<file path="config.mk">
export PLATFORM = ihp-sg13g2
export DESIGN_NAME = arbiter2n1_16bit_flat
export DESIGN_NICKNAME = d
export VERILOG_FILES = /design/src/rtl/arbiter2n1_16bit_pkg.sv /design/src/rtl/arbiter2n1_16bit_if.sv /design/src/rtl/arbiter2n1_16bit_mux.sv /design/src/rtl/arbiter2n1_16bit.sv /design/src/flat_wrapper.sv
export SDC_FILE = /design/constraint.sdc
export NUM_CORES = 1
export LEC_CHECK = 0
export BUFFER_PORTS_ARGS = -buffer_cell sg13g2_buf_2
export CAP_MARGIN = 10
export CORE_MARGIN = 24
export CORE_UTILIZATION = 25
export DETAILED_ROUTE_END_ITERATION = 7
export GPL_TIMING_DRIVEN = 0
export PLACE_DENSITY_LB_ADDON = 0.3
export SLEW_MARGIN = 10
export SYNTH_ARGS = -nofsm -noshare
export SYNTH_HDL_FRONTEND = slang
export SYNTH_SLANG_ARGS = --single-unit
</file>
<file path="constraint.sdc">
create_clock -name i_clk -period 2.61 [get_ports i_clk]
set_input_delay 0.522 -clock i_clk [delete_from_list [all_inputs] [get_ports i_clk]]
set_output_delay 0.522 -clock i_clk [all_outputs]
set_load 0.005 [all_outputs]
</file>
<file path="src/rtl/arbiter2n1_16bit_pkg.sv">
// Shared types and constants for the two-requester round-robin bus arbiter.
package arbiter2n1_16bit_pkg;

    typedef enum logic [1:0] {
        ST_IDLE = 2'd0,
        ST_OWN0 = 2'd1,
        ST_OWN1 = 2'd2
    } arb_state_e;

    localparam int HOLD_MAX_DEFAULT = 8;
    localparam int DATA_W           = 16;

    function automatic int hold_cnt_width(input int hold_max);
        return $clog2(hold_max + 1);
    endfunction

endpackage

</file>
<file path="src/rtl/arbiter2n1_16bit_if.sv">
// Requester/bus bundle between the two masters, the arbiter and the downstream sink.
interface arbiter2n1_16bit_if;
    import arbiter2n1_16bit_pkg::*;

    logic              req0;
    logic              req1;
    logic [DATA_W-1:0] data0;
    logic [DATA_W-1:0] data1;
    logic              last0;
    logic              last1;
    logic              bus_ready;
    logic              gnt0;
    logic              gnt1;
    logic [DATA_W-1:0] bus_data;
    logic              bus_valid;
    logic              bus_owner;

    modport master (
        output req0, req1, data0, data1, last0, last1, bus_ready,
        input  gnt0, gnt1, bus_data, bus_valid, bus_owner
    );

    modport slave (
        input  req0, req1, data0, data1, last0, last1, bus_ready,
        output gnt0, gnt1, bus_data, bus_valid, bus_owner
    );
endinterface

</file>
<file path="src/rtl/arbiter2n1_16bit_mux.sv">
// Plain 16-bit 2:1 data selector; output gating is left to the arbiter.
module mux2n1_16bit
    import arbiter2n1_16bit_pkg::*;
(
    input  logic [DATA_W-1:0] i_a,
    input  logic [DATA_W-1:0] i_b,
    input  logic              i_sel,
    output logic [DATA_W-1:0] o_y
);
    assign o_y = i_sel ? i_b : i_a;
endmodule

</file>
<file path="src/rtl/arbiter2n1_16bit.sv">
// Round-robin arbiter with burst tenure, zero-bubble handover and a hold limit
// that forces handover once the owner has completed HOLD_MAX beats while the other waits.
module arbiter2n1_16bit
    import arbiter2n1_16bit_pkg::*;
#(
    parameter int HOLD_MAX = HOLD_MAX_DEFAULT
) (
    input  logic                i_clk,
    input  logic                i_srst,
    arbiter2n1_16bit_if.slave   arb
);
    localparam int CW = hold_cnt_width(HOLD_MAX);
    localparam logic [CW-1:0] HOLD_LIM = CW'(HOLD_MAX);
    localparam logic [CW-1:0] HOLD_PRE = CW'(HOLD_MAX - 1);

    arb_state_e      r_state;
    logic            r_prio;
    logic            r_owner;
    logic [CW-1:0]   r_hold;

    logic            w_owning;
    logic            w_cur;
    logic            w_own_req;
    logic            w_own_last;
    logic            w_other_req;
    logic            w_beat;
    logic            w_preempt;
    logic            w_release;
    logic [DATA_W-1:0] w_muxed;

    assign w_owning    = (r_state == ST_OWN0) || (r_state == ST_OWN1);
    assign w_cur       = (r_state == ST_OWN1);
    assign w_own_req   = w_owning & (w_cur ? arb.req1 : arb.req0);
    assign w_own_last  = w_cur ? arb.last1 : arb.last0;
    assign w_other_req = w_cur ? arb.req0 : arb.req1;
    assign w_beat      = w_own_req & arb.bus_ready;

    // Look ahead by one beat so the tenure ends on the HOLD_MAX-th beat itself
    // rather than granting one extra beat after the counter saturates.
    assign w_preempt = w_other_req & ((r_hold == HOLD_LIM) | (w_beat & (r_hold == HOLD_PRE)));
    assign w_release = w_owning & ((w_beat & w_own_last) | ~w_own_req | w_preempt);

    always_ff @(posedge i_clk) begin
        if (i_srst) begin
            r_state <= ST_IDLE;
            r_prio  <= 1'b0;
            r_owner <= 1'b0;
            r_hold  <= '0;
        end else begin
            case (r_state)
                ST_IDLE: begin
                    r_hold <= '0;
                    if (arb.req0 && (!arb.req1 || !r_prio)) begin
                        r_state <= ST_OWN0;
                        r_owner <= 1'b0;
                    end else if (arb.req1) begin
                        r_state <= ST_OWN1;
                        r_owner <= 1'b1;
                    end
                end
                ST_OWN0, ST_OWN1: begin
                    if (w_release) begin
                        r_prio <= ~w_cur;
                        r_hold <= '0;
                        if (w_other_req) begin
                            r_state <= w_cur ? ST_OWN0 : ST_OWN1;
                            r_owner <= ~w_cur;
                        end else begin
                            r_state <= ST_IDLE;
                        end
                    end else if (w_beat && (r_hold != HOLD_LIM)) begin
                        r_hold <= r_hold + CW'(1);
                    end
                end
                default: begin
                    r_state <= ST_IDLE;
                    r_hold  <= '0;
                end
            endcase
        end
    end

    mux2n1_16bit u_mux (
        .i_a   (arb.data0),
        .i_b   (arb.data1),
        .i_sel (w_cur),
        .o_y   (w_muxed)
    );

    assign arb.gnt0      = (r_state == ST_OWN0);
    assign arb.gnt1      = (r_state == ST_OWN1);
    assign arb.bus_valid = w_own_req;
    assign arb.bus_data  = w_owning ? w_muxed : '0;
    assign arb.bus_owner = r_owner;

endmodule

</file>
<file path="src/flat_wrapper.sv">
// flat-port wrapper written by rule: the top's interface ports become plain ports
module arbiter2n1_16bit_flat import arbiter2n1_16bit_pkg::*;
#(
    parameter int HOLD_MAX = HOLD_MAX_DEFAULT
)
  (i_clk, i_srst, arb_req0, arb_req1, arb_data0, arb_data1, arb_last0, arb_last1, arb_bus_ready, arb_gnt0, arb_gnt1, arb_bus_data, arb_bus_valid, arb_bus_owner);
  arbiter2n1_16bit_if arb_i ();
  input  logic i_clk;
  input  logic i_srst;
  input wire logic [$bits(arb_i.req0)-1:0] arb_req0;
  input wire logic [$bits(arb_i.req1)-1:0] arb_req1;
  input wire logic [$bits(arb_i.data0)-1:0] arb_data0;
  input wire logic [$bits(arb_i.data1)-1:0] arb_data1;
  input wire logic [$bits(arb_i.last0)-1:0] arb_last0;
  input wire logic [$bits(arb_i.last1)-1:0] arb_last1;
  input wire logic [$bits(arb_i.bus_ready)-1:0] arb_bus_ready;
  output wire logic [$bits(arb_i.gnt0)-1:0] arb_gnt0;
  output wire logic [$bits(arb_i.gnt1)-1:0] arb_gnt1;
  output wire logic [$bits(arb_i.bus_data)-1:0] arb_bus_data;
  output wire logic [$bits(arb_i.bus_valid)-1:0] arb_bus_valid;
  output wire logic [$bits(arb_i.bus_owner)-1:0] arb_bus_owner;
  assign arb_i.req0 = arb_req0;
  assign arb_i.req1 = arb_req1;
  assign arb_i.data0 = arb_data0;
  assign arb_i.data1 = arb_data1;
  assign arb_i.last0 = arb_last0;
  assign arb_i.last1 = arb_last1;
  assign arb_i.bus_ready = arb_bus_ready;
  assign arb_gnt0 = arb_i.gnt0;
  assign arb_gnt1 = arb_i.gnt1;
  assign arb_bus_data = arb_i.bus_data;
  assign arb_bus_valid = arb_i.bus_valid;
  assign arb_bus_owner = arb_i.bus_owner;
  arbiter2n1_16bit #(.HOLD_MAX(HOLD_MAX)) u_core (.i_clk(i_clk), .i_srst(i_srst), .arb(arb_i));
endmodule
</file>
==> results.md, run 1 <==
- # DRC: 0
- Mapped Area: 1280 µm²
- Drt total wl: 4420 µm
- IO buf count: 58
- Congestion Overflow GR: 0
- Area of the die: 14300 µm²
- Metal2 wire length: 3090 µm
- Main synth FF type: dfrbpq_1
- Post-DP HPWL: 3910 µm
- Critical path type: flip-flop to output port
- Area growth, synth to finish: 50.9%
- CTS tree: done
- Clock slew at reported path FFs: 40 ps
- H-tree levels: 1
- Setup TNS: 0 ps
- Fmax: 0.545 GHz
- Setup crit end kind: output port
- Slew Limit Fails: 0
- Later-pin clock latency in the skew report: 160 ps
- Clock buffer count from CTS: 3
- Share of layout cells above drive strength 1: 0.380
- Final Setup Violations: 0
- Setup crit start kind: flip-flop
- Setup bufs post-CTS: 0
- CTS Hold Bufs: 0
- Final Skew: 0.286 ps
- Period utilization: 0.703
- Wire per inst: 25.8 µm
- Vias per std cell: 5.42
- Synth cell types: 27
- Gr usage total: 0.0432
- Max-fanout violation count: 0
- ANT cells: 0
- Vias in the first global route: 935
- Synth warn: 1
- 1st-pass router iterations: 4
- DP Area: 1880 µm²
- CP Data Required Time: 2090 ps
- Synthesized instance count: 99
- Register area share after synthesis: 0.307
- Setup Slack @ Placement: 960 ps
- GP Congestion: 0.473
- Worst Setup Slack, final: 775 ps
- Initial antenna violation count: 0
- Ports: 59
- Worst-case clock buffer depth: 2
- Wire length on Metal3: 1220 µm
- Final instance area: 1930 µm²
- Status: complete, no violations
- DRT iter0 DRCs: 47
- Tmin final: 1840 ps
- Max-cap viol count: 0
- Core ar.: 4830 µm²
- Metal4 wire len: 106 µm
- VDD IR max: 2.29 mV
- Final Hold Viols: 0
- # Taps: 0
- Post-DRT Antenna Nets: 0
- TritonCTS Sinks: 8
- First-pass GRT wire length: 6550 µm
- Worst Tran Pin Value: 309 ps
- HP Class: flip-flop to flip-flop
- # rows: 18
- Starting Density: 0.264
- Cts repair resizes: 0
- Leakage: 187 nW
- DIE WIDTH: 119 µm
- Fill count: 338
- Max_slew headroom: 0.877
- Die Height: 119 µm
- Routed via count: 927
- Largest fanout on the critical path: 8
- WP data arrival: 1310 ps
- RSZ-0062 raised after global routing: no
- Syn avg cell area: 12.9 µm²
- Largest net degree at the start of global routing: 9
- Power density cells: 182 nW/µm²
- CTS Root Cell: buf_4
- Yosys reg bits: 8
- Nets: 212
-- cells in the final DEF (no fill, tap or decap), types with 2 or more instances in the layout --
cell      count
a21oi_1       2
a221oi_1      2
a22oi_1      16
and2_1        4
buf_1         7
buf_2        58
buf_4         3
dfrbpq_1      8
inv_1        21
mux2_1        4
nand2_1       3
nand2b_1      4
nand3_1       2
nand3b_1      2
nand4_1       3
nor2b_1       4
nor3_1        6
o21ai_1       2
tiehi         8
xor2_1        3
-- final timing paths --
check                     from                   end  depth (start not counted)  slack, ps
min reg2reg      u_core.r_prio         u_core.r_prio                          2        350
max          u_core.r_state[1]      arb_bus_data[14]                          8        770
max reg2reg  u_core.r_state[1]  u_core.arb.bus_owner                          6       1380
min              u_core.r_prio         u_core.r_prio                          2        350
-- stage by stage --
step	hold WS [ps]	power, mW	cells	util
2_1_floorplan	307	0.227	106	-
3_3_place_gp	342	0.278	164	0.384
3_5_place_dp	343	0.282	168	0.390
4_1_cts	356	0.354	171	0.399
5_1_grt	373	0.372	171	0.399
6_report	352	0.350	171	0.399
-- registers in the layout, summed over array words and instances (netlist names) --
name,cells
u_core.r_state,2
u_core.arb.bus_owner,1
u_core.r_prio,1
u_core.r_hold,4
-- layer usage --
| layer | up-vias | GRT usage | share of wire |
|---|---|---|---|
| Metal5 | - | 0 | 0 |
| Metal4 | 0 | 0 | 0.024 |
| Metal3 | 21 | 0.0471 | 0.28 |
| Metal2 | 416 | 0.137 | 0.70 |
| Metal1 | 490 | - | - |
-- worst max-delay path, stage by stage, from the launching register on --
cell	delay, ps
dfrbpq_1	240
nor2b_2	150
buf_8	90
buf_1	150
buf_1	130
buf_1	170
a22oi_1	110
inv_1	40
buf_2	80
-- area by class of cell --
class                      instances  area (µm²)  area share
multi-input combinational         65         719       0.373
timing repair buffer              62         555       0.288
sequential                         8         392       0.203
inverter                          21         114      0.0593
tie                                8        58.1      0.0301
buffer                             4        45.4      0.0235
clock buffer                       3        43.5      0.0226
-- synthesized netlist by cell type, types with 3 or more instances --
library cell / n / area share
buf_1: 3 / 0.017
xor2_1: 3 / 0.034
inv_1: 21 / 0.090
nor2b_1: 4 / 0.028
dfrbpq_1: 8 / 0.31
a22oi_1: 16 / 0.14
nand2_1: 3 / 0.017
nand4_1: 3 / 0.026
and2_1: 4 / 0.028
nor3_1: 6 / 0.043
nand2b_1: 4 / 0.028
mux2_1: 4 / 0.057
-- report_power, final --
group          internal, mW  switching [mW]
Combinational        0.0541          0.0455
Clock                0.0420          0.0276
Sequential            0.175         0.00551
-- cells by family after synthesis --
family | Yosys count | synth area share
AO/OA/AOI/OAI | 24 | 0.208
buffers and inverters | 25 | 0.125
flip-flops | 8 | 0.307
multiplexers | 4 | 0.0568
AND/OR/NAND/NOR | 34 | 0.263
XOR/XNOR | 3 | 0.0341
other | 1 | 0.00568
No activity file was read; power rests on OpenSTA's default activity.
==> inputs of run 2 (changes only) <==
--- a/config.mk
+++ b/config.mk
@@ -5,6 +5,7 @@
 export SDC_FILE = /design/constraint.sdc
 export NUM_CORES = 1
 export LEC_CHECK = 0
+export ABC_AREA = 1
 export BUFFER_PORTS_ARGS = -buffer_cell sg13g2_buf_2
 export CAP_MARGIN = 10
 export CORE_MARGIN = 24
==> constraint.sdc (replaced) <==
create_clock -name i_clk -period 1.8 [get_ports i_clk]
set_input_delay 0.36 -clock i_clk [delete_from_list [all_inputs] [get_ports i_clk]]
set_output_delay 0.36 -clock i_clk [all_outputs]
set_load 0.005 [all_outputs]
==> results.md, run 2 <==
- Status: complete, no violations (unchanged)
- Share of layout cells above drive strength 1: 0.391 (was 0.380)
- # rows: 18 (unchanged)
- Starting Density: 0.272 (was 0.264)
- Final Hold Viols: 0 (unchanged)
- Switching part of the total: 0.255 (was 0.225)
- Gr usage total: 0.0392 (was 0.0432)
- Slew Limit Fails: 0 (unchanged)
- Fill count: 365 (was 338)
- DIE WIDTH: 122 µm (was 119 µm)
- Later-pin clock latency in the skew report: 160 ps (about the same)
- GP Congestion: 0.462 (was 0.473)
- Die Height: 122 µm (was 119 µm)
- Top cells by area, synth: dfrbpq_1 29%, nand2_1 16%, o21ai_1 13% (was dfrbpq_1 31%, a22oi_1 14%, inv_1 9.0%)
- First-pass GRT wire length: 6210 µm (was 6550 µm)
- Largest register FFs: 4 (unchanged)
- Max-fanout violation count: 0 (unchanged)
- Register area share after synthesis: 0.289 (was 0.307)
- # Taps: 0 (unchanged)
- Core ar.: 5000 µm² (was 4830 µm²)
- Tmin final: 1610 ps
- Post-DRT Antenna Nets: 0 (unchanged)
- Ports: 59 (unchanged)
- CP peak stage delay: 290 ps (was 240 ps)
- Wire per inst: 21.5 µm (was 25.8 µm)
- Largest net degree at the start of global routing: 9 (unchanged)
- ANT cells: 0 (unchanged)
- Pint: 399 µW (was 271 µW)
- Congestion Overflow GR: 0 (unchanged)
- Vias in the first global route: 966 (was 935)
- Setup crit start: u_core.r_state[1] (unchanged)
- DRT iter0 DRCs: 28 (was 47)
- Worst r2r dst: u_core.arb.bus_owner (unchanged)
- CP Capture Point: arb_bus_data[14] (unchanged)
- Worst-case clock buffer depth: 2 (unchanged)
- Final instance area: 2000 µm² (was 1930 µm²)
- Max-cap viol count: 0 (unchanged)
- Setup crit start kind: flip-flop (unchanged)
- Mapped Area: 1360 µm² (was 1280 µm²)
- Register with the most flip-flops: u_core.r_hold (unchanged)
- NetSw: 137 µW (was 78.6 µW)
- Post-Route Utilization: 0.401 (was 0.399)
- # DRC: 0 (unchanged)
- Setup TNS: 0 ps (unchanged)
- Setup bufs post-CTS: 0 (unchanged)
- Sequential share of power: 0.494 (was 0.516)
- Cells along the critical path: inv_4, nor2_2, inv_2, buf_2, buf_1, o21ai_1, buf_2 (was nor2b_2, buf_8, buf_1, buf_1, buf_1, a22oi_1, inv_1, buf_2)
- Final Setup Violations: 0 (unchanged)
- Main synth FF type: dfrbpq_1 (unchanged)
- Synth cell types: 25 (was 27)
- Syn avg cell area: 10.8 µm² (was 12.9 µm²)
- Worst Setup Slack, final: 192 ps (was 775 ps)
- Setup Slack @ Placement: 307 ps (was 960 ps)
- Clock buffer count from CTS: 3 (unchanged)
- Simple-Gate Fraction of Synth Area: 0.374 (was 0.263)
- DP Area: 1960 µm² (was 1880 µm²)
- Post-synth top cells: 30 x nand2_1, 24 x inv_1, 19 x o21ai_1 (was 21 x inv_1, 16 x a22oi_1, 8 x dfrbpq_1)
- Yosys top cell by area: dfrbpq_1 (unchanged)
- Post-DP HPWL: 3770 µm (was 3910 µm)
- Most frequent cell after synthesis: nand2_1 (was inv_1)
- Critical Path Most Common Cell: buf_2 (was buf_1)
- Slowest CP cell: dfrbpq_1 (unchanged)
- Gate power share: 0.318 (was 0.285)
- Largest fanout on the critical path: 8 (unchanged)
- CTS Hold Bufs: 0 (unchanged)
- Nets: 238 (was 212)
- Largest registers: u_core.r_hold x4, u_core.r_state x2 (unchanged)
- Most common cell after layout, fill and taps aside: buf_2 (unchanged)
- IO buf count: 58 (unchanged)
- FF-to-FF Start: u_core.r_state[1] (unchanged)
- Compound-Gate Fraction of Synth Area: 0.180 (was 0.208)
- CTS tree: done (unchanged)
- CP Data Required Time: 1440 ps (was 2090 ps)
- Drt total wl: 4230 µm (was 4420 µm)
- Design Power: 536 µW (was 350 µW)
- Initial antenna violation count: 0 (unchanged)
- Clock slew at reported path FFs: 40 ps (about the same)
- WHS: 303 ps (was 352 ps)
- Area of the die: 14800 µm² (was 14300 µm²)
- XOR/XNOR share of the synthesized area: 0.0214 (was 0.0341)
- Vias per std cell: 4.87 (was 5.42)
- Cts repair resizes: 0 (unchanged)
- R2R Setup Slk: 690 ps (was 1380 ps)
- Main combinational cell family by area after synthesis: simple AND/OR/NAND/NOR gates (unchanged)
- Period utilization: 0.894
- TritonCTS Sinks: 8 (unchanged)
- Max_slew headroom: 0.927 (was 0.877)
- RSZ-0062 raised after global routing: no (unchanged)
- Final Skew: 2.12 ps (was 0.286 ps)
- Synth top area share: 0.289 (was 0.307)
- H-tree levels: 1 (unchanged)
- Critical path type: flip-flop to output port (unchanged)
- Routed via count: 959 (was 927)
- Synth warn: 1 (unchanged)
- Placed Cells: 194 (was 168)
- Power density cells: 268 nW/µm² (was 182 nW/µm²)
- HP Class: flip-flop to flip-flop (unchanged)
- Setup crit end kind: output port (unchanged)
- WP data arrival: 1250 ps (was 1310 ps)
- Yosys reg bits: 8 (unchanged)
- R2r worst-path depth: 9 (was 6)
- VDD IR max: 1.90 mV (was 2.29 mV)
- Fmax: 0.622 GHz
- CTS Root Cell: buf_4 (unchanged)
- Clock network fraction of total power: 0.189 (was 0.199)
- Mux contribution to synthesized area: 0 (was 0.0568)
- Area growth, synth to finish: 47.5% (was 50.9%)
- Leakage: 189 nW (was 187 nW)
- Synthesized instance count: 126 (was 99)
- Commonest non-fill, non-tap cells in the layout: 59 x buf_2, 30 x nand2_1, 23 x inv_1 (was 58 x buf_2, 21 x inv_1, 16 x a22oi_1)
- 1st-pass router iterations: 6 (was 4)
- Worst Tran Pin Value: 183 ps (was 309 ps)
- Final cell count without fillers: 197 (was 171)
-- run 2: changes by cell type in the layout (fill, tap and decap cells not counted), moves of 4 or more --
cell and change:
a22oi_1 -14, mux2_1 -4, nand2_1 +27, nand3_1 +6
nor2_1 +6, nor3_1 -5, o21ai_1 +17
-- run 2: cells by family (layout without fill, tap and decap cells) --
| kind of cell | after synthesis | in the layout |
|---|---|---|
| AOI/OAI and AO/OA | 26 | 26 |
| xor gates and xnor gates | 2 | 2 |
| buffers and inverters | 29 | 93 |
| DFF | 8 | 8 |
| other | 1 | 8 |
| and+or+nand+nor | 60 | 60 |
-- run 2: per-layer routing --
layer,up-vias,GRT usage,wire [µm]
Metal5,-,0,0
Metal4,0,0,49
Metal3,10,0.0439,1270
Metal2,416,0.123,2910
Metal1,533,-,-
-- run 2: worst max-delay path: cells and delay by family (launching register included) --
kind | cells | cell delay (ps)
AOI/OAI and AO/OA | 1 | 120
buffers and inverters | 5 | 540
DFF | 1 | 290
and+or+nand+nor | 1 | 140
-- run 2: final cells by class --
class                      instances  area (µm²)  area share
clock buffer                       3        43.5      0.0218
sequential                         8         392       0.196
buffer                             2        16.3     0.00816
inverter                          27         161      0.0807
timing repair buffer              61         548       0.274
tie                                8        58.1      0.0290
multi-input combinational         88         782       0.391
-- run 2: worst min path at each step --
stage	to	slack [ps]	depth (start not counted)	from
finish	u_core.r_prio	300	2	u_core.r_prio
global route	u_core.r_prio	320	2	u_core.r_prio
CTS	u_core.r_prio	300	2	u_core.r_prio
detailed placement	u_core.r_prio	290	2	u_core.r_prio
global placement	u_core.r_prio	290	2	u_core.r_prio
floorplan	u_core.r_prio	270	2	u_core.r_prio
-- run 2: power by group through the flow --
stage,clock network (mW),logic (mW),registers (mW)
finish,0.101,0.170,0.265
global route,0.110,0.192,0.266
CTS,0.104,0.173,0.265
detailed placement,0,0.172,0.267
global placement,0,0.168,0.267
floorplan,0,0.0821,0.266
==> inputs of run 3 (changes only) <==
--- a/config.mk
+++ b/config.mk
@@ -16,4 +16,5 @@
 export SLEW_MARGIN = 10
 export SYNTH_ARGS = -nofsm -noshare
 export SYNTH_HDL_FRONTEND = slang
+export SYNTH_HIERARCHICAL = 1
 export SYNTH_SLANG_ARGS = --single-unit
==> constraint.sdc (replaced) <==
create_clock -name i_clk -period 1.7 [get_ports i_clk]
set_input_delay 0.34 -clock i_clk [delete_from_list [all_inputs] [get_ports i_clk]]
set_output_delay 0.34 -clock i_clk [all_outputs]
set_load 0.005 [all_outputs]
==> results.md, run 3 <==
- Synth cell types: 22 (was 25)
- Drt total wl: 4660 µm (was 4230 µm)
- VDD IR max: 1.53 mV (was 1.90 mV)
- Starting Density: 0.260 (was 0.272)
- Fill count: 463 (was 365)
- Most frequent cell after synthesis: nand2_1 (unchanged)
- WHS: 303 ps (about the same)
- Power density cells: 274 nW/µm² (was 268 nW/µm²)
- Share of layout cells above drive strength 1: 0.459 (was 0.391)
- R2R Setup Slk: 400 ps (was 690 ps)
- Gr usage total: 0.0367 (was 0.0392)
- Setup TNS: 0 ps (unchanged)
- DRT iter0 DRCs: 59 (was 28)
- Later-pin clock latency in the skew report: 160 ps (about the same)
- Leakage: 266 nW (was 189 nW)
- Die Height: 130 µm (was 122 µm)
- Final Setup Violations: 0 (unchanged)
- Commonest non-fill, non-tap cells in the layout: 62 x buf_2, 39 x nand2_1, 25 x nand2_2 (was 59 x buf_2, 30 x nand2_1, 23 x inv_1)
- Initial antenna violation count: 0 (unchanged)
- Vias in the first global route: 1055 (was 966)
- Main synth FF type: dfrbpq_1 (unchanged)
- Ports: 59 (unchanged)
- Setup crit start kind: flip-flop (unchanged)
- Largest net degree at the start of global routing: 9 (unchanged)
- CTS Hold Bufs: 0 (unchanged)
- Core ar.: 6480 µm² (was 5000 µm²)
- # DRC: 0 (unchanged)
- WHS Path Cells: 2 (unchanged)
- Tmin final: 1550 ps
- Metal4 wire len: 23 µm (was 49 µm)
- Wire length on Metal3: 2310 µm (was 1270 µm)
- WP data arrival: 1210 ps (was 1250 ps)
- CP Data Required Time: 1360 ps (was 1440 ps)
- Metal2 wire length: 2330 µm (was 2910 µm)
- ANT cells: 0 (unchanged)
- Post-DRT Antenna Nets: 0 (unchanged)
- Nets: 259 (was 238)
- Synth top area share: 0.233 (was 0.289)
- Design Power: 644 µW (was 536 µW)
- Worst-case clock buffer depth: 2 (unchanged)
- Status: complete, no violations (unchanged)
- Clock slew at reported path FFs: 30 ps (was 40 ps)
- 1st-pass router iterations: 4 (was 6)
- DIE WIDTH: 130 µm (was 122 µm)
- Yosys reg bits: 8 (unchanged)
- Largest register FFs: 4 (unchanged)
- # Taps: 0 (unchanged)
- Area growth, synth to finish: 39.9% (was 47.5%)
- Post-DP HPWL: 4050 µm (was 3770 µm)
- Top cells by area, synth: dfrbpq_1 23%, nand2_1 17%, nand2_2 16% (was dfrbpq_1 29%, nand2_1 16%, o21ai_1 13%)
- Largest registers: u_core/r_hold x4, u_core/r_state x2 (was u_core.r_hold x4, u_core.r_state x2)
- Final Hold Viols: 0 (unchanged)
- Area of the die: 16900 µm² (was 14800 µm²)
- TritonCTS Sinks: 8 (unchanged)
- H-tree levels: 1 (unchanged)
- Clock buffer count from CTS: 3 (unchanged)
- Vias per std cell: 4.65 (was 4.87)
- IO buf count: 58 (unchanged)
- RSZ-0062 raised after global routing: no (unchanged)
- Register with the most flip-flops: u_core/r_hold (was u_core.r_hold)
- Worst Tran Pin Value: 175 ps (was 183 ps)
- Most common cell after layout, fill and taps aside: buf_2 (unchanged)
- Max-fanout violation count: 0 (unchanged)
- R2r worst-path depth: 12 (was 9)
- CTS Root Cell: buf_4 (unchanged)
- GP Congestion: 0.560 (was 0.462)
- Syn avg cell area: 11.7 µm² (was 10.8 µm²)
- Largest fanout on the critical path: 8 (unchanged)
- Period utilization: 0.912
- Congestion Overflow GR: 0 (unchanged)
- Fmax: 0.645 GHz
- Max_slew headroom: 0.930 (was 0.927)
- Final Skew: 0.0952 ps (was 2.12 ps)
- Register area share after synthesis: 0.233 (was 0.289)
- Synth warn: 5 (was 1)
- Max-cap viol count: 0 (unchanged)
- First-pass GRT wire length: 6900 µm (was 6210 µm)
- Routed via count: 1014 (was 959)
- HP Class: flip-flop to flip-flop (unchanged)
- Slew Limit Fails: 0 (unchanged)
- Yosys top cell by area: dfrbpq_1 (unchanged)
- Synthesized instance count: 144 (was 126)
- Post-synth top cells: 39 x nand2_1, 25 x nand2_2, 17 x nor2b_1 (was 30 x nand2_1, 24 x inv_1, 19 x o21ai_1)
- Mapped Area: 1680 µm² (was 1360 µm²)
- # rows: 21 (was 18)
- Critical path type: flip-flop to output port (unchanged)
- Wire per inst: 21.4 µm (was 21.5 µm)
- Setup crit end kind: output port (unchanged)
- CTS tree: done (unchanged)
==> run 3: changes by cell type in the layout (fill, tap and decap cells not counted), sizes merged <==
| cell | change |
|---|---|
| nor2b | +14 |
| nor2 | +1 |
| inv | -14 |
| o21ai | -16 |
| nor3 | +1 |
| nand2 | +30 |
| a21oi | +3 |
| nand3 | +1 |
| nand3b | -1 |
| buf | +5 |
| and2 | -1 |
| a22oi | -1 |
| xor2 | -1 |
==> run 3: final timing paths <==
kind	startpoint	end
worst max-delay path	u_core/r_state[1]	arb_bus_data[12]
worst min-delay path	u_core/r_prio	u_core/r_prio
worst max register to register	u_core/r_state[1]	u_core/arb.bus_owner
worst min register to register	u_core/r_prio	u_core/r_prio
==> run 3: layer usage <==
metal,track usage,up-vias,share of wire
Metal1,-,592,-
Metal2,0.0833,416,0.50
Metal3,0.0654,6,0.49
Metal4,0,0,0.0049
Metal5,0,-,0
==> run 3: per-stage QoR <==
step           worst slack [ps]  instance area [µm²]  std cells  utilization
5_1_grt                    35.2                 2350        218        0.363
4_1_cts                    72.1                 2350        218        0.362
6_report                    150                 2350        218        0.363
2_1_floorplan               515                 1730        151            -
3_3_place_gp                305                 2260        209        0.349
3_5_place_dp                144                 2280        212        0.352
==> run 3: cell type report <==
class	instances	area, µm²	area share
multi-input combinational	118	1050	0.446
inverter	13	111	0.0470
buffer	4	122	0.0517
tie	8	58.1	0.0247
clock buffer	3	43.5	0.0185
timing repair buffer	64	577	0.245
sequential	8	392	0.167
==> run 3: repair_timing <==
item / in CTS / in global routing
endpoints found under the setup margin: 9 / 12
resized for setup: 0 / 3
pin swaps: 1 / 0
setup buffers: 3 / 0
==> run 3: power by group <==
part           switching, mW  internal, mW
clock network         0.0414        0.0644
registers            0.00854         0.271
logic                  0.121         0.137
total                  0.171         0.472
==> run 3: cell families (layout without fill, tap and decap cells) <==
kind of cell	count (synthesis)	count (layout)	synth area share
other	1	8	0.00432
DFF	8	8	0.233
AOI/OAI and AO/OA	12	12	0.0658
xor gates and xnor gates	1	1	0.00863
buffers and inverters	17	84	0.138
and+or+nand+nor	105	105	0.550
==> run 3: worst max-delay path, cell delays in order (launching register included) <==
cell      delay [ps]
dfrbpq_1         260
inv_4             60
nor2_2           120
buf_16           120
buf_8             70
buf_2            110
nand2_1           80
nand2_2           40
nor2b_1           90
buf_2             90
